[src/rtl/strike_detector.sv]
// Drum-stick strike detector: arms on a fast gyro-Y downswing, fires on reversal,
// then blocks detection for a cooldown period. Velocity and zone are held between strikes.
module strike_detector #(
    parameter logic signed [15:0] THRESH_ON       = 16'sd4000,
    parameter logic signed [15:0] THRESH_OFF      = 16'sd1000,
    parameter logic        [23:0] COOLDOWN_CYCLES = 24'd1200000,
    parameter logic        [23:0] TIMEOUT_CYCLES  = 24'd600000,
    parameter logic signed [15:0] ZONE_EDGE       = 16'sd3000,
    parameter logic        [3:0]  VEL_SHIFT       = 4'd6
) (
    input  logic               clk,
    input  logic               reset,
    input  logic               initialized,
    input  logic               error,
    input  logic               gyro1_valid,
    input  logic signed [15:0] gyro1_y,
    input  logic signed [15:0] quat1_z,
    output logic               strike_pulse,
    output logic [7:0]         strike_velocity,
    output logic [1:0]         strike_zone,
    output logic               armed
);

    typedef enum logic [1:0] {IDLE, ARMED, COOLDOWN} state_t;

    state_t             state;
    logic [15:0]        peak;
    logic [23:0]        timer;
    logic [23:0]        cd_cnt;
    logic signed [15:0] last_y;
    logic signed [15:0] last_z;

    logic        status_ok;
    logic        new_sample;
    logic [15:0] abs_y;
    logic [15:0] peak_max;
    logic [15:0] vel_raw;
    logic [7:0]  vel;
    logic [1:0]  zone;

    assign status_ok  = initialized && !error;
    // No upstream strobe: a change of the packet contents is the sample event.
    assign new_sample = status_ok && gyro1_valid && ({gyro1_y, quat1_z} != {last_y, last_z});
    assign armed      = (state == ARMED);

    always_comb begin
        abs_y = gyro1_y;
        if (gyro1_y == 16'sh8000)
            abs_y = 16'h7fff;
        else if (gyro1_y[15])
            abs_y = 16'(-gyro1_y);
    end

    always_comb begin
        peak_max = (abs_y > peak) ? abs_y : peak;
        vel_raw  = peak_max >> VEL_SHIFT;
        if (|vel_raw[15:8])
            vel = 8'hff;
        else if (vel_raw[7:0] == 8'd0)
            vel = 8'd1;
        else
            vel = vel_raw[7:0];
        if (quat1_z < -ZONE_EDGE)
            zone = 2'd0;
        else if (quat1_z > ZONE_EDGE)
            zone = 2'd2;
        else
            zone = 2'd1;
    end

    always_ff @(posedge clk or posedge reset) begin
        if (reset) begin
            state           <= IDLE;
            peak            <= '0;
            timer           <= '0;
            cd_cnt          <= '0;
            last_y          <= '0;
            last_z          <= '0;
            strike_pulse    <= 1'b0;
            strike_velocity <= '0;
            strike_zone     <= '0;
        end else begin
            strike_pulse <= 1'b0;
            if (new_sample) begin
                last_y <= gyro1_y;
                last_z <= quat1_z;
            end
            // Status loss aborts a swing but lets an active cooldown run out.
            if (!status_ok) begin
                peak <= '0;
                if (state == COOLDOWN) begin
                    if (cd_cnt == COOLDOWN_CYCLES - 24'd1)
                        state <= IDLE;
                    else if (cd_cnt != '1)
                        cd_cnt <= cd_cnt + 24'd1;
                end else begin
                    state <= IDLE;
                end
            end else begin
                unique case (state)
                    IDLE: begin
                        if (new_sample && gyro1_y < -THRESH_ON) begin
                            state <= ARMED;
                            peak  <= abs_y;
                            timer <= '0;
                        end
                    end
                    ARMED: begin
                        if (new_sample) begin
                            timer <= '0;
                            if (gyro1_y > -THRESH_OFF) begin
                                state           <= COOLDOWN;
                                cd_cnt          <= '0;
                                peak            <= '0;
                                strike_pulse    <= 1'b1;
                                strike_velocity <= vel;
                                strike_zone     <= zone;
                            end else begin
                                peak <= peak_max;
                            end
                        end else if (timer == TIMEOUT_CYCLES - 24'd1) begin
                            state <= IDLE;
                            peak  <= '0;
                        end else if (timer != '1) begin
                            timer <= timer + 24'd1;
                        end
                    end
                    COOLDOWN: begin
                        if (cd_cnt == COOLDOWN_CYCLES - 24'd1)
                            state <= IDLE;
                        else if (cd_cnt != '1)
                            cd_cnt <= cd_cnt + 24'd1;
                    end
                    default: state <= IDLE;
                endcase
            end
        end
    end

endmodule

[config.mk]
export PLATFORM = asap7
export DESIGN_NAME = strike_detector
export DESIGN_NICKNAME = d
export VERILOG_FILES = /design/src/rtl/strike_detector.sv
export SDC_FILE = /design/constraint.sdc
export NUM_CORES = 1
export LEC_CHECK = 0
export ABC_AREA = 1
export BUFFER_PORTS_ARGS = -buffer_cell BUFx4_ASAP7_75t_R
export CAP_MARGIN = 20
export CORE_MARGIN = 3
export CORE_UTILIZATION = 45
export CORNER = BC
export CTS_CLUSTER_DIAMETER = 8
export CTS_CLUSTER_SIZE = 20
export DETAILED_ROUTE_END_ITERATION = 8
export GPL_ROUTABILITY_DRIVEN = 0
export PLACE_DENSITY_LB_ADDON = 0.12
export SYNTH_ARGS = -nofsm -noshare
export SYNTH_HDL_FRONTEND = slang
export SYNTH_SLANG_ARGS = --single-unit
[constraint.sdc]
# times in ps, capacitances in fF
create_clock -name clk -period 800 [get_ports clk]
set_input_delay 80 -clock clk [delete_from_list [all_inputs] [get_ports clk]]
set_output_delay 80 -clock clk [all_outputs]
set_load 2 [all_outputs]
# After elaboration in Yosys (flattened, before gate mapping)
# Index checks and enable logic that the tools add are counted.
# totals
reg_bits,109
latch_bits,0
mem_bits_rw,0
romBits,0
in_bits,37
out_inout_bits,12
word_cells,90
memories,0
# classes
addsub,3
multipliers,0
div,0
order_cmp,5
eq_ne,18
n_shift,0
muxes,37
bitwise_logic,0
reduce_logical,17
# ops
operator,n
$mux 24,10
$mux 16,8
$pmux 24 s2,2
$add 24x1->24 const B,2
$ne 24x24->1 const B,2
$lt 16x13->1 const B,2
$ne 32x32->1,1
$pmux 16 s2,1
$eq 24x20->1 const B,1
$eq 24x21->1 const B,1
$mux 2,9
$eq 16x16->1 const B,1
$gt 16x11->1 const B,1
$gt 16x13->1 const B,1
$gt 16x16->1,1
$mux 8,2
$neg 16->16,1
$reduce_and 4->1,3
$ne 3x2->1 const B,3
$logic_not 8->1,1
$ne 3x3->1 const B,2
$pmux 2 s3,1
$reduce_and 3->1,2
$reduce_bool 2->1,3
other kinds (13),19

# Depth between registers and ports, before layout
# Gate-level depths: netlist of run 1.
# logic_depth
depth_word,9
mapped_depth,22
mapped_depth_nobuf,20

# Worst setup path before layout of run 1
# No wires, ideal clock.
# synth_path
path_type,input -> register
from,in gyro1_y[7]
to,reg strike_velocity[1]
setup_time_ps,15.3
arrival_ps,370.3
t_required_ps,784.7
slack_ps,414.5
stages,19
n_path_buf,2
path_cell_list,BUFx3 NOR2x2 NAND2x2 NOR2x2 NAND2x2 NOR2x2 AOI21x1 XOR2x1 NAND3x1 INVx2 NAND2x2 INVx2 NAND2x2 OAI21x1 NAND2x1 NAND2x1 AND3x1 BUFx6f AOI22x1
# synth_between
elab_chain_len,8
elab_cells_between_ends,14
cone_classes,add/sub (1); order compare (2); eq/ne (2); mux (5); reduce/logical (4)
# synth_rtl
item,line,text
"start, declared",16,"input logic signed [15:0] gyro1_y,"
$neg 16->16,51,abs_y = 16'(-gyro1_y);
$mux 16,50,else if (gyro1_y[15])
$mux 16,48,if (gyro1_y == 16'sh8000)
$gt 16x16->1,55,peak_max = (abs_y > peak) ? abs_y : peak;
$mux 16,55,
$logic_not 8->1,59,else if (vel_raw[7:0] == 8'd0)
$mux 8,59,
$mux 8,57,if (|vel_raw[15:8])
"end signal, assigned",116,strike_velocity <= vel;
"end, declared",19,"output logic [7:0] strike_velocity,"
# Parallel ways exist; a longest one is shown, timed or not. The select of a mux whose other input is x is not followed.
# A chain may end at the register's enable or synchronous reset.

# Final worst setup path of run 1
# layout_path
from,reg last_z[1]
to,reg timer[13]
# layout_between
elab_chain_len,5
elab_cells_between_ends,9
cone_classes,eq/ne (4); mux (2); reduce/logical (3)
# layout_rtl
item,line,text
"start, declared",31,logic signed [15:0] last_z;
"start signal, assigned",86,last_z <= quat1_z;
$ne 32x32->1 *,43,"assign new_sample = status_ok && gyro1_valid && ({gyro1_y, quat1_z} != {last_y, last_z});"
$logic_and 1x1->1 *,43,
$logic_and 1x1->1,102,if (new_sample && gyro1_y < -THRESH_ON) begin
$ne 2x2->1 (no line),n/a,
$reduce_and 5->1 (no line),n/a,
"end signal, assigned",125,timer <= timer + 24'd1;
"end, declared",28,logic [23:0] timer;
# Mark *: on every way between the ends. The rest lies on a longest branch, timed or not.

==> run_results.csv, run 1 <==
group,metric,value,unit
drt,avgViaCountPerCell,6.62,
finish,syn2layout_area_growth,9.59,%
yosys,synthCells,919,
critical_path,ff2ff_path_depth,14,
drt,wl_m4,157,µm
timing,slew_headroom,29.1,%
critical_path,reg2reg_from,"last_z[1]$_DFFE_PP0P_",
drt,wl_m2,918,µm
finish,nets,1089,
power_and_ir_drop,peakVddDrop,0.00163,V
timing,report.final.setup_viol,0,
power_and_ir_drop,p_leak,0.0687,µW
drt,drc,0,
floorplan,dieArea,500,µm²
clocking,root_buffer,"BUFx4",
critical_path,cpMaxStageDelayCell,"NOR2x2",
run_status,run_status,"complete, no violations",
timing,hold_slack,39.9,ps
critical_path,cp_cell_sequence,"XOR2x2, AND4x1, AND4x1, AND2x2, AO21x1, NOR2x2, INVx1, AND2x2, INVx3, OA21x2, NAND2x2, INVx2, NAND2x1, AND3x1",
yosys,synth.most_common_cell,"INVx1",
power_and_ir_drop,p_per_area,4810,nW/µm²
floorplan,initial_core_util,46.4,%
yosys,yosysSeqAreaShare,34.3,%
yosys,synthArstFlopShare,100,%
grt,track_usage,5.32,%
floorplan,die_h,22.4,µm
drt,postRouteAntennaNets,0,
yosys,synth.largest_area_cell,"DFFASRHQNx1",
critical_path,cp-end-kind,"register",
timing,rsz0062_at_grt,"no",
critical_path,cp-start-kind,"register",
timing,finalSetupTns,0,ps
yosys,syn_area_per_cell,0.131,µm²
drt,wl_per_cell,1.89,µm
drt,wl_m3,1090,µm
critical_path,critical_path.max_fanout,69,
drt,routed_wl,2220,µm
placement,hpwl,1710,µm
critical_path,r2r_setup_slack,296,ps
grt,overflow,0,
yosys,syn_area,121,µm²
yosys,ys.warnings.count,1,
placement,io_buffers,48,
yosys,synth_common_cells,"123 x INVx1, 122 x NOR2x1, 109 x DFFASRHQNx1, 91 x NAND2x1, 67 x AO21x1",
yosys,yosys-top-cells-area,"DFFASRHQNx1 34%, NOR2x1 8.9%, NAND2x1 6.6%",
clocking,htree_levels,3,
critical_path,endpoint,"timer[13]$_DFFE_PP0P_",
clocking,clk_pin_slew,32,ps
grt,grt_pass1_vias,7081,
clocking,cts_tree,"built",
floorplan,num_rows,59,
grt,grt_pass1_wl,3570,µm
critical_path,required,839,ps
timing,hold_viol,0,
critical_path,crit_type,"reg2reg",
clocking,cts_made_buffers,9,
floorplan,die_x,22.4,µm
floorplan,pin_count,49,
critical_path,r2r-end,"timer[13]$_DFFE_PP0P_",
yosys,ys_types,43,
finish,drive_gt1_share,20.1,%
finish,num-fill-cells,1423,
timing,tightest_slew,227,ps
finish,antenna_cells,0,
clocking,hold_buffers,0,
floorplan,core-area,260,µm²
timing,period_minus_slack,504,ps
critical_path,critical-path-top-delay-family,"simple AND/OR/NAND/NOR gates",
drt,drtIter0Drc,97,
drt,vias,7779,
yosys,synth-seq-cells,109,
min_path,hp-class,"reg2reg",
critical_path,max_stage_delay,78,ps
critical_path,path_buf_inv,3,
critical_path,crit_start,"last_z[1]$_DFFE_PP0P_",
clocking,cts.sink_count,109,
timing,fin_crit_sh,63.0,%
timing,clock_skew,6.67,ps
drt,drtPass1Iterations,3,
timing,drv_slew,0,
run,max_cap_viol_count,0,
clocking,postCtsResizedCells,0,
grt,grt_max_degree,70,
yosys,synth_largest_type_area_fraction,34.3,%
critical_path,cp_num_cells,14,
clocking,cts_setup_buffers,0,
critical_path,critical_path_arrival,544,ps
clocking,cts_buffer_depth,2,
yosys,ys.flop_type,"DFFASRHQNx1",
timing,max_freq,1980,MHz
clocking,clkLatencyLatePin,55,ps
==> report_power, final <==
group | internal, µW | switching (µW) | total [µW]
registers | 214 | 41.0 | 255
clock network | 42.2 | 78.7 | 121
logic | 121 | 138 | 259
total | 377 | 258 | 635
==> cells by family after synthesis <==
| kind of cell | Yosys count | share of synthesized area, % |
|---|---|---|
| compound gates | 204 | 18.8 |
| xor+xnor | 59 | 7.87 |
| fa+ha+maj | 1 | 0.109 |
| buf+inv | 165 | 7.90 |
| flops | 109 | 34.3 |
| other cells | 1 | 0.0363 |
| simple gates | 380 | 31.0 |
==> how the worst min path moves through the flow <==
stage               slack (ps)  cells after the start                              to                           start
floorplan                   38                      1      strike_zone[0]$_DFFE_PP0P_      strike_zone[0]$_DFFE_PP0P_
global placement            39                      1      strike_zone[0]$_DFFE_PP0P_      strike_zone[0]$_DFFE_PP0P_
detailed placement          40                      1           cd_cnt[3]$_DFFE_PP0P_           cd_cnt[3]$_DFFE_PP0P_
CTS                         40                      1  strike_velocity[1]$_DFFE_PP0P_  strike_velocity[1]$_DFFE_PP0P_
global route                41                      2           last_z[0]$_DFFE_PP0P_                      quat1_z[0]
finish                      40                      1           cd_cnt[3]$_DFFE_PP0P_           cd_cnt[3]$_DFFE_PP0P_
==> registers in the layout, indices dropped and copies added (netlist names) <==
| signal | cells |
|---|---|
| cd_cnt | 24 |
| last_y | 16 |
| last_z | 16 |
| peak | 16 |
| state | 2 |
| strike_pulse | 1 |
| strike_velocity | 8 |
| strike_zone | 2 |
| timer | 24 |
==> worst register-to-register path, stage delays in order, from the launching register on <==
cell and delay [ps]:
DFFASRHQNx1 52, XOR2x2 28, AND4x1 22, AND4x1 22, AND2x2 16, AO21x1 20
NOR2x2 78, INVx1 37, AND2x2 27, INVx3 17, OA21x2 26, NAND2x2 46
INVx2 54, NAND2x1 24, AND3x1 19
==> area by class of cell <==
| cell class | count | area (µm²) | area share [%] |
|---|---|---|---|
| sequential | 109 | 41.3 | 31.3 |
| tie | 109 | 4.77 | 3.61 |
| multi-input combinational | 644 | 69.8 | 52.8 |
| clock buffer | 10 | 1.15 | 0.872 |
| timing repair buffer | 49 | 4.99 | 3.77 |
| tap | 118 | 3.44 | 2.60 |
| clock inverter | 6 | 0.831 | 0.629 |
| inverter | 130 | 5.89 | 4.46 |
==> layout by cell type, fill, tap and decap left out, drive strengths merged, types with 11 or more instances in the layout <==
cell / instances
AND4: 17
BUF: 59
AO21: 67
XNOR2: 11
NAND3: 17
NAND2: 100
AOI21: 40
OAI21: 51
XOR2: 48
DFFASRHQN: 109
AND2: 26
NOR3: 11
NOR2: 134
TIEHI: 109
OA21: 17
INV: 135
AND3: 52
==> metrics by stage <==
stage | worst slack [ps] | power (µW) | instance area, µm² | util, % | instances
6_report | 296 | 635 | 132 | 50.9 | 1175
5_1_grt | 279 | 661 | 132 | 50.9 | 1175
3_5_place_dp | 246 | 521 | 130 | 50.1 | 1159
4_1_cts | 297 | 641 | 132 | 50.9 | 1175
3_3_place_gp | 251 | 520 | 130 | 50.1 | 1159
2_1_floorplan | 414 | 484 | 125 | - | 1027
==> layer usage <==
| layer | share of wire (%) | vias to the layer above | GRT usage, % |
|---|---|---|---|
| M1 | - | 3144 | - |
| M2 | 41 | 4357 | 12.2 |
| M3 | 49 | 234 | 10.6 |
| M4 | 7.1 | 44 | 1.87 |
| M5 | 2.5 | 0 | 1.18 |
| M6 | 0 | 0 | 0 |
| M7 | 0 | - | 0 |
Power figures use the tool's default switching activity.
==> run 2: changes to the inputs <==
Clock period 800 ps to 450 ps, I/O delays scaled along.
==> run 2 against run 1 <==
Final area rose by 0.51%. Die area did not move. Global-route usage rose by 0.087 points. Non-clock buffer count rose by 4.
==> run_results.csv, run 2 (synthesis results as in run 1) <==
group,metric,value,unit
drt,drc,0,
placement,io_buffers,48,
finish,fin_area,133,µm²
timing,fin_crit_sh,84.4,%
drt,maxUsedRoutingLayer,"M5",
critical_path,required,488,ps
critical_path,cp-end-kind,"register",
power_and_ir_drop,p_leak,0.0695,µW
run_status,run_status,"complete, no violations",
timing,drv_slew,0,
floorplan,num_rows,59,
critical_path,critical-path-top-delay-family,"simple AND/OR/NAND/NOR gates",
drt,postRouteAntennaNets,0,
clocking,clk_pin_slew,28,ps
critical_path,critical_path.max_fanout,14,
timing,tightest_slew,173,ps
timing,slew_headroom,45.9,%
floorplan,die_h,22.4,µm
clocking,cts_tree,"built",
clocking,cts_buffer_depth,2,
floorplan,core-area,260,µm²
critical_path,cpMaxStageDelayCell,"DFFASRHQNx1",
power_and_ir_drop,peakVddDrop,0.00372,V
grt,track_usage,5.40,%
timing,period_minus_slack,380,ps
drt,vias,7966,
finish,drive_gt1_share,20.4,%
grt,grt_pass1_wl,3630,µm
finish,final_common_cell,"INVx1",
floorplan,pin_count,49,
critical_path,cp-start-kind,"register",
drt,drtPass1Iterations,5,
clocking,cts_setup_buffers,0,
finish,antenna_cells,0,
timing,max_freq,2630,MHz
clocking,clkLatencyLatePin,54,ps
power_and_ir_drop,p_comb_share,40.2,%
drt,wl_per_cell,1.92,µm
critical_path,crit_type,"reg2reg",
power_and_ir_drop,swShare,39.4,%
floorplan,initial_core_util,46.4,%
run,max_cap_viol_count,0,
drt,wl_m2,903,µm
critical_path,critical_path_arrival,418,ps
power_and_ir_drop,p_sw,453,µW
drt,avgViaCountPerCell,6.76,
grt,overflow,0,
min_path,hp-class,"in2reg",
clocking,htree_levels,3,
timing,finalSetupTns,0,ps
finish,num-fill-cells,1478,
clocking,cts.sink_count,109,
drt,drtIter0Drc,189,
placement,hpwl,1760,µm
timing,report.final.setup_viol,0,
floorplan,die_x,22.4,µm
finish,nets,1093,
critical_path,max_stage_delay,56,ps
clocking,cts_made_buffers,9,
grt,grt_max_degree,65,
critical_path,path_buf_inv,2,
timing,hold_viol,0,
critical_path,cp_cell_sequence,"NOR2x1, NAND2x1, NOR2x1, AND2x2, NAND2x1, NOR2x1, AND2x2, AND4x1, AND2x2, AO21x1, INVx1, OA21x2, NAND2x2, INVx2, NAND2x1, AND3x1",
placement,place_area,131,µm²
drt,routed_wl,2260,µm
finish,syn2layout_area_growth,10.1,%
timing,clock_skew,6.69,ps
floorplan,dieArea,500,µm²
clocking,root_buffer,"BUFx4",
power_and_ir_drop,p_per_area,8660,nW/µm²
drt,wl_m4,165,µm
clocking,hold_buffers,0,
finish,largestRegisters,"cd_cnt (24), timer (24)",
finish,final_cell_mix,"122 x INVx1, 121 x NOR2x1, 109 x DFFASRHQNx1, 109 x TIEHIx1, 91 x NAND2x1",
power_and_ir_drop,cell_internal_pwr,697,µW
power_and_ir_drop,p_seq_share,39.5,%
grt,grt_pass1_vias,7233,
clocking,postCtsResizedCells,0,
drt,wl_m3,1140,µm
timing,rsz0062_at_grt,"no",
power_and_ir_drop,clkPwrFrac,20.4,%
-- run 2: metal layers --
layer	track usage, %	up-vias
M7	0	-
M6	0	0
M5	0.992	0
M4	1.87	38
M3	11.0	243
M2	12.3	4532
M1	-	3153
-- run 2: power by group through the flow --
stage,clock [µW],combinational (µW),sequential [µW]
finish,234,462,454
global route,248,488,460
CTS,240,466,454
detailed placement,0,466,462
global placement,0,463,463
floorplan,0,407,454
-- run 2: layout make-up --
class                   count  area, µm²  area share (%)
repair buffers             53       5.39            4.06
clock inverters             4      0.627           0.472
well taps                 118       3.44            2.59
multi-input cells         644       69.8            52.5
clock buffers              12       1.62            1.22
tie cells                 109       4.77            3.59
flip-flops and latches    109       41.3            31.1
inverters                 130       5.89            4.43
-- run 2: final timing paths --
| check | slack (ps) | startpoint | cells past startpoint | endpoint |
|---|---|---|---|---|
| worst max register to register | 70 | timer[0]$_DFFE_PP0P_ | 16 | timer[13]$_DFFE_PP0P_ |
| worst min-delay path | 9 | quat1_z[2] | 2 | last_z[2]$_DFFE_PP0P_ |
| max in group asynchronous | 323 | reset | 3 | cd_cnt[7]$_DFFE_PP0P_ |
| min in group asynchronous | 28 | reset | 2 | strike_zone[0]$_DFFE_PP0P_ |
| worst min register to register | 40 | strike_zone[0]$_DFFE_PP0P_ | 1 | strike_zone[0]$_DFFE_PP0P_ |
| worst max-delay path | 70 | timer[0]$_DFFE_PP0P_ | 16 | timer[13]$_DFFE_PP0P_ |
-- run 2: per-stage QoR --
| stage | util [%] | total power (µW) | hold WS (ps) | setup WS [ps] | instances |
|---|---|---|---|---|---|
| final | 51.1 | 1150 | 9.37 | 70.1 | 1179 |
| after global routing | 51.1 | 1200 | 6.25 | 54.8 | 1179 |
| after CTS | 51.1 | 1160 | 7.07 | 70.3 | 1179 |
| after detailed placement | 50.3 | 928 | 39.2 | 32.1 | 1163 |
| after global placement | 50.3 | 926 | 39.4 | 35.9 | 1163 |
| after floorplan | - | 861 | 37.9 | 99.5 | 1027 |
==> run 3: changes to the inputs <==
Clock period 450 ps to 350 ps, I/O delays scaled along.
==> run 3 against run 2 <==
Setup slack lost 63 ps. First-iteration DRC count down 1.6%. Via count increased by 2.7%. Final area rose by 4.7%. Count of clock-buffer cells in the layout down 2. Combinational power up 39%. Sequential power increased by 28%. Final cell count up 6.1%. Non-clock buffer count up 72. Critical path type unchanged. Critical endpoint is now timer[15]$_DFFE_PP0P_. Largest power group unchanged.
==> run_results.csv, run 3 (synthesis results as in run 1) <==
group,metric,value,unit
power_and_ir_drop,power.total,1490,µW
clocking,cts_tree,"built",
timing,period_minus_slack,343,ps
timing,tightest_slew,165,ps
drt,wl_m2,927,µm
drt,wl_m4,166,µm
power_and_ir_drop,peakVddDrop,0.00320,V
timing,clock_skew,5.91,ps
finish,antenna_cells,0,
critical_path,critical_path.max_fanout,25,
drt,routed_wl,2300,µm
clocking,root_buffer,"BUFx4",
critical_path,cp-end-kind,"register",
finish,num-fill-cells,1477,
critical_path,max_stage_delay,51,ps
grt,grt_pass1_wl,3730,µm
power_and_ir_drop,cell_internal_pwr,894,µW
power_and_ir_drop,swShare,40.2,%
grt,grt_pass1_vias,7565,
drt,drtPass1Iterations,2,
floorplan,initial_core_util,46.4,%
grt,overflow,0,
finish,final_common_cell,"INVx1",
critical_path,critical_path_arrival,381,ps
floorplan,core-area,260,µm²
power_and_ir_drop,p_leak,0.0753,µW
critical_path,cpMaxStageDelayCell,"DFFASRHQNx1",
drt,drc,0,
power_and_ir_drop,clkPwrFrac,18.2,%
floorplan,pin_count,49,
critical_path,crit_type,"reg2reg",
clocking,cts_made_buffers,9,
placement,hpwl,1790,µm
critical_path,path_buf_inv,2,
floorplan,dieArea,500,µm²
timing,drv_slew,0,
power_and_ir_drop,p_per_area,10700,nW/µm²
floorplan,num_rows,59,
critical_path,cp_cell_sequence,"NOR2x1, NAND2x1, NOR2x1, AND2x2, NAND2x1, NOR2x1, AND2x2, AND4x1, AND2x2, AO21x1, INVx1, OA21x2, NAND2x2, BUFx10, NOR2x1, OAI21x1, NOR2x1",
floorplan,die_x,22.4,µm
finish,final_cell_mix,"122 x INVx1, 121 x NOR2x1, 109 x DFFASRHQNx1, 109 x TIEHIx1, 91 x NAND2x1",
critical_path,critical-path-top-delay-family,"simple AND/OR/NAND/NOR gates",
placement,place_area,135,µm²
floorplan,die_h,22.4,µm
critical_path,cp-start-kind,"register",
finish,nets,1165,
clocking,cts.sink_count,109,
power_and_ir_drop,p_comb_share,42.9,%
timing,fin_crit_sh,98.0,%
drt,wl_m3,1160,µm
critical_path,critPathMostFrequentCell,"NOR2x1",
min_path,whs_path_depth,2,
run,max_cap_viol_count,0,
timing,hold_viol,0,
clocking,clkLatencyLatePin,54,ps
critical_path,required,388,ps
run_status,run_status,"complete, no violations",
timing,max_freq,2910,MHz
clocking,cts_buffer_depth,2,
critical_path,ff2ff_path_depth,17,
timing,slew_headroom,48.4,%
placement,io_buffers,48,
power_and_ir_drop,p_sw,600,µW
clocking,clk_pin_slew,26,ps
grt,grt_max_degree,86,
finish,largestRegisters,"cd_cnt (24), timer (24)",
drt,drtIter0Drc,186,
drt,vias,8182,
drt,wl_per_cell,1.84,µm
drt,avgViaCountPerCell,6.54,
finish,syn2layout_area_growth,15.3,%
clocking,htree_levels,3,
drt,postRouteAntennaNets,0,
grt,track_usage,5.54,%
timing,report.final.setup_viol,0,
critical_path,cp_num_cells,17,
power_and_ir_drop,p_seq_share,38.9,%
min_path,hp-class,"in2reg",
finish,fin_area,139,µm²
finish,drive_gt1_share,25.4,%
## run 3: changes by cell type in the layout (fill, tap and decap cells not counted), sizes merged
cell and delta:
INV +1, CKINVDC +1, BUF +70
## run 3: worst register-to-register path, stage delays in order (launching register included)
cell and delay (ps):
DFFASRHQNx1 51, NOR2x1 17, NAND2x1 20, NOR2x1 16, AND2x2 22, NAND2x1 16
NOR2x1 18, AND2x2 22, AND4x1 15, AND2x2 18, AO21x1 15, INVx1 6
OA21x2 21, NAND2x2 11, BUFx10 24, NOR2x1 19, OAI21x1 9, NOR2x1 10
## run 3: power by group through the flow
stage	registers, µW	clock network (µW)	logic [µW]
6_report	581	272	641
5_1_grt	588	290	676
4_1_cts	582	279	640
3_5_place_dp	593	0	634
3_3_place_gp	594	0	631
2_1_floorplan	584	0	523
## run 3: metrics by stage
stage          std cells  TNS [ps]  setup WS [ps]  hold WS (ps)  util, %
6_report            1251         0           6.91          2.84     53.5
3_3_place_gp        1211         0           3.73          39.2     52.0
5_1_grt             1251     -1.38         -0.878          1.09     53.5
4_1_cts             1245         0           2.27         0.865     53.3
2_1_floorplan       1027         0           5.03          37.9        -
3_5_place_dp        1211         0          0.979          39.3     52.0
## run 3: path summary, 6_finish.rpt
kind                                         endpoint                        from  slack [ps]
setup / recovery                timer[15]$_DFFE_PP0P_        timer[1]$_DFFE_PP0P_           7
hold / removal                  last_y[9]$_DFFE_PP0P_                  gyro1_y[9]           3
setup reg to reg                timer[15]$_DFFE_PP0P_        timer[1]$_DFFE_PP0P_           7
hold reg to reg            strike_zone[0]$_DFFE_PP0P_  strike_zone[0]$_DFFE_PP0P_          40
max in group asynchronous         peak[5]$_DFFE_PP0P_                       reset         292
min in group asynchronous       timer[18]$_DFFE_PP0P_                       reset           4
## run 3: metal layers
layer | global-route usage, % | vias to the layer above | share of wire (%)
M7 | 0 | - | 0
M6 | 0 | 0 | 0
M5 | 1.06 | 0 | 2.0
M4 | 1.84 | 40 | 7.2
M3 | 11.4 | 230 | 50
M2 | 12.5 | 4614 | 40
M1 | - | 3298 | -
## run 3: cell type report
| class | instances | area, µm² | area share (%) |
|---|---|---|---|
| multi-input combinational | 644 | 69.8 | 50.2 |
| tie | 109 | 4.77 | 3.43 |
| timing repair buffer | 125 | 11.7 | 8.43 |
| tap | 118 | 3.44 | 2.47 |
| clock inverter | 6 | 1.08 | 0.776 |
| clock buffer | 10 | 1.09 | 0.786 |
| inverter | 130 | 5.90 | 4.25 |
| sequential | 109 | 41.3 | 29.7 |
## run 3: what timing repair did
item,4_1_cts,5_1_grt
gates resized for setup,1,1
hold buffers,18,0
setup buffers,0,6
endpoints found under the setup margin,2,16
hold endpoints to repair,18,0
gates cloned,0,0
pin swaps,0,2
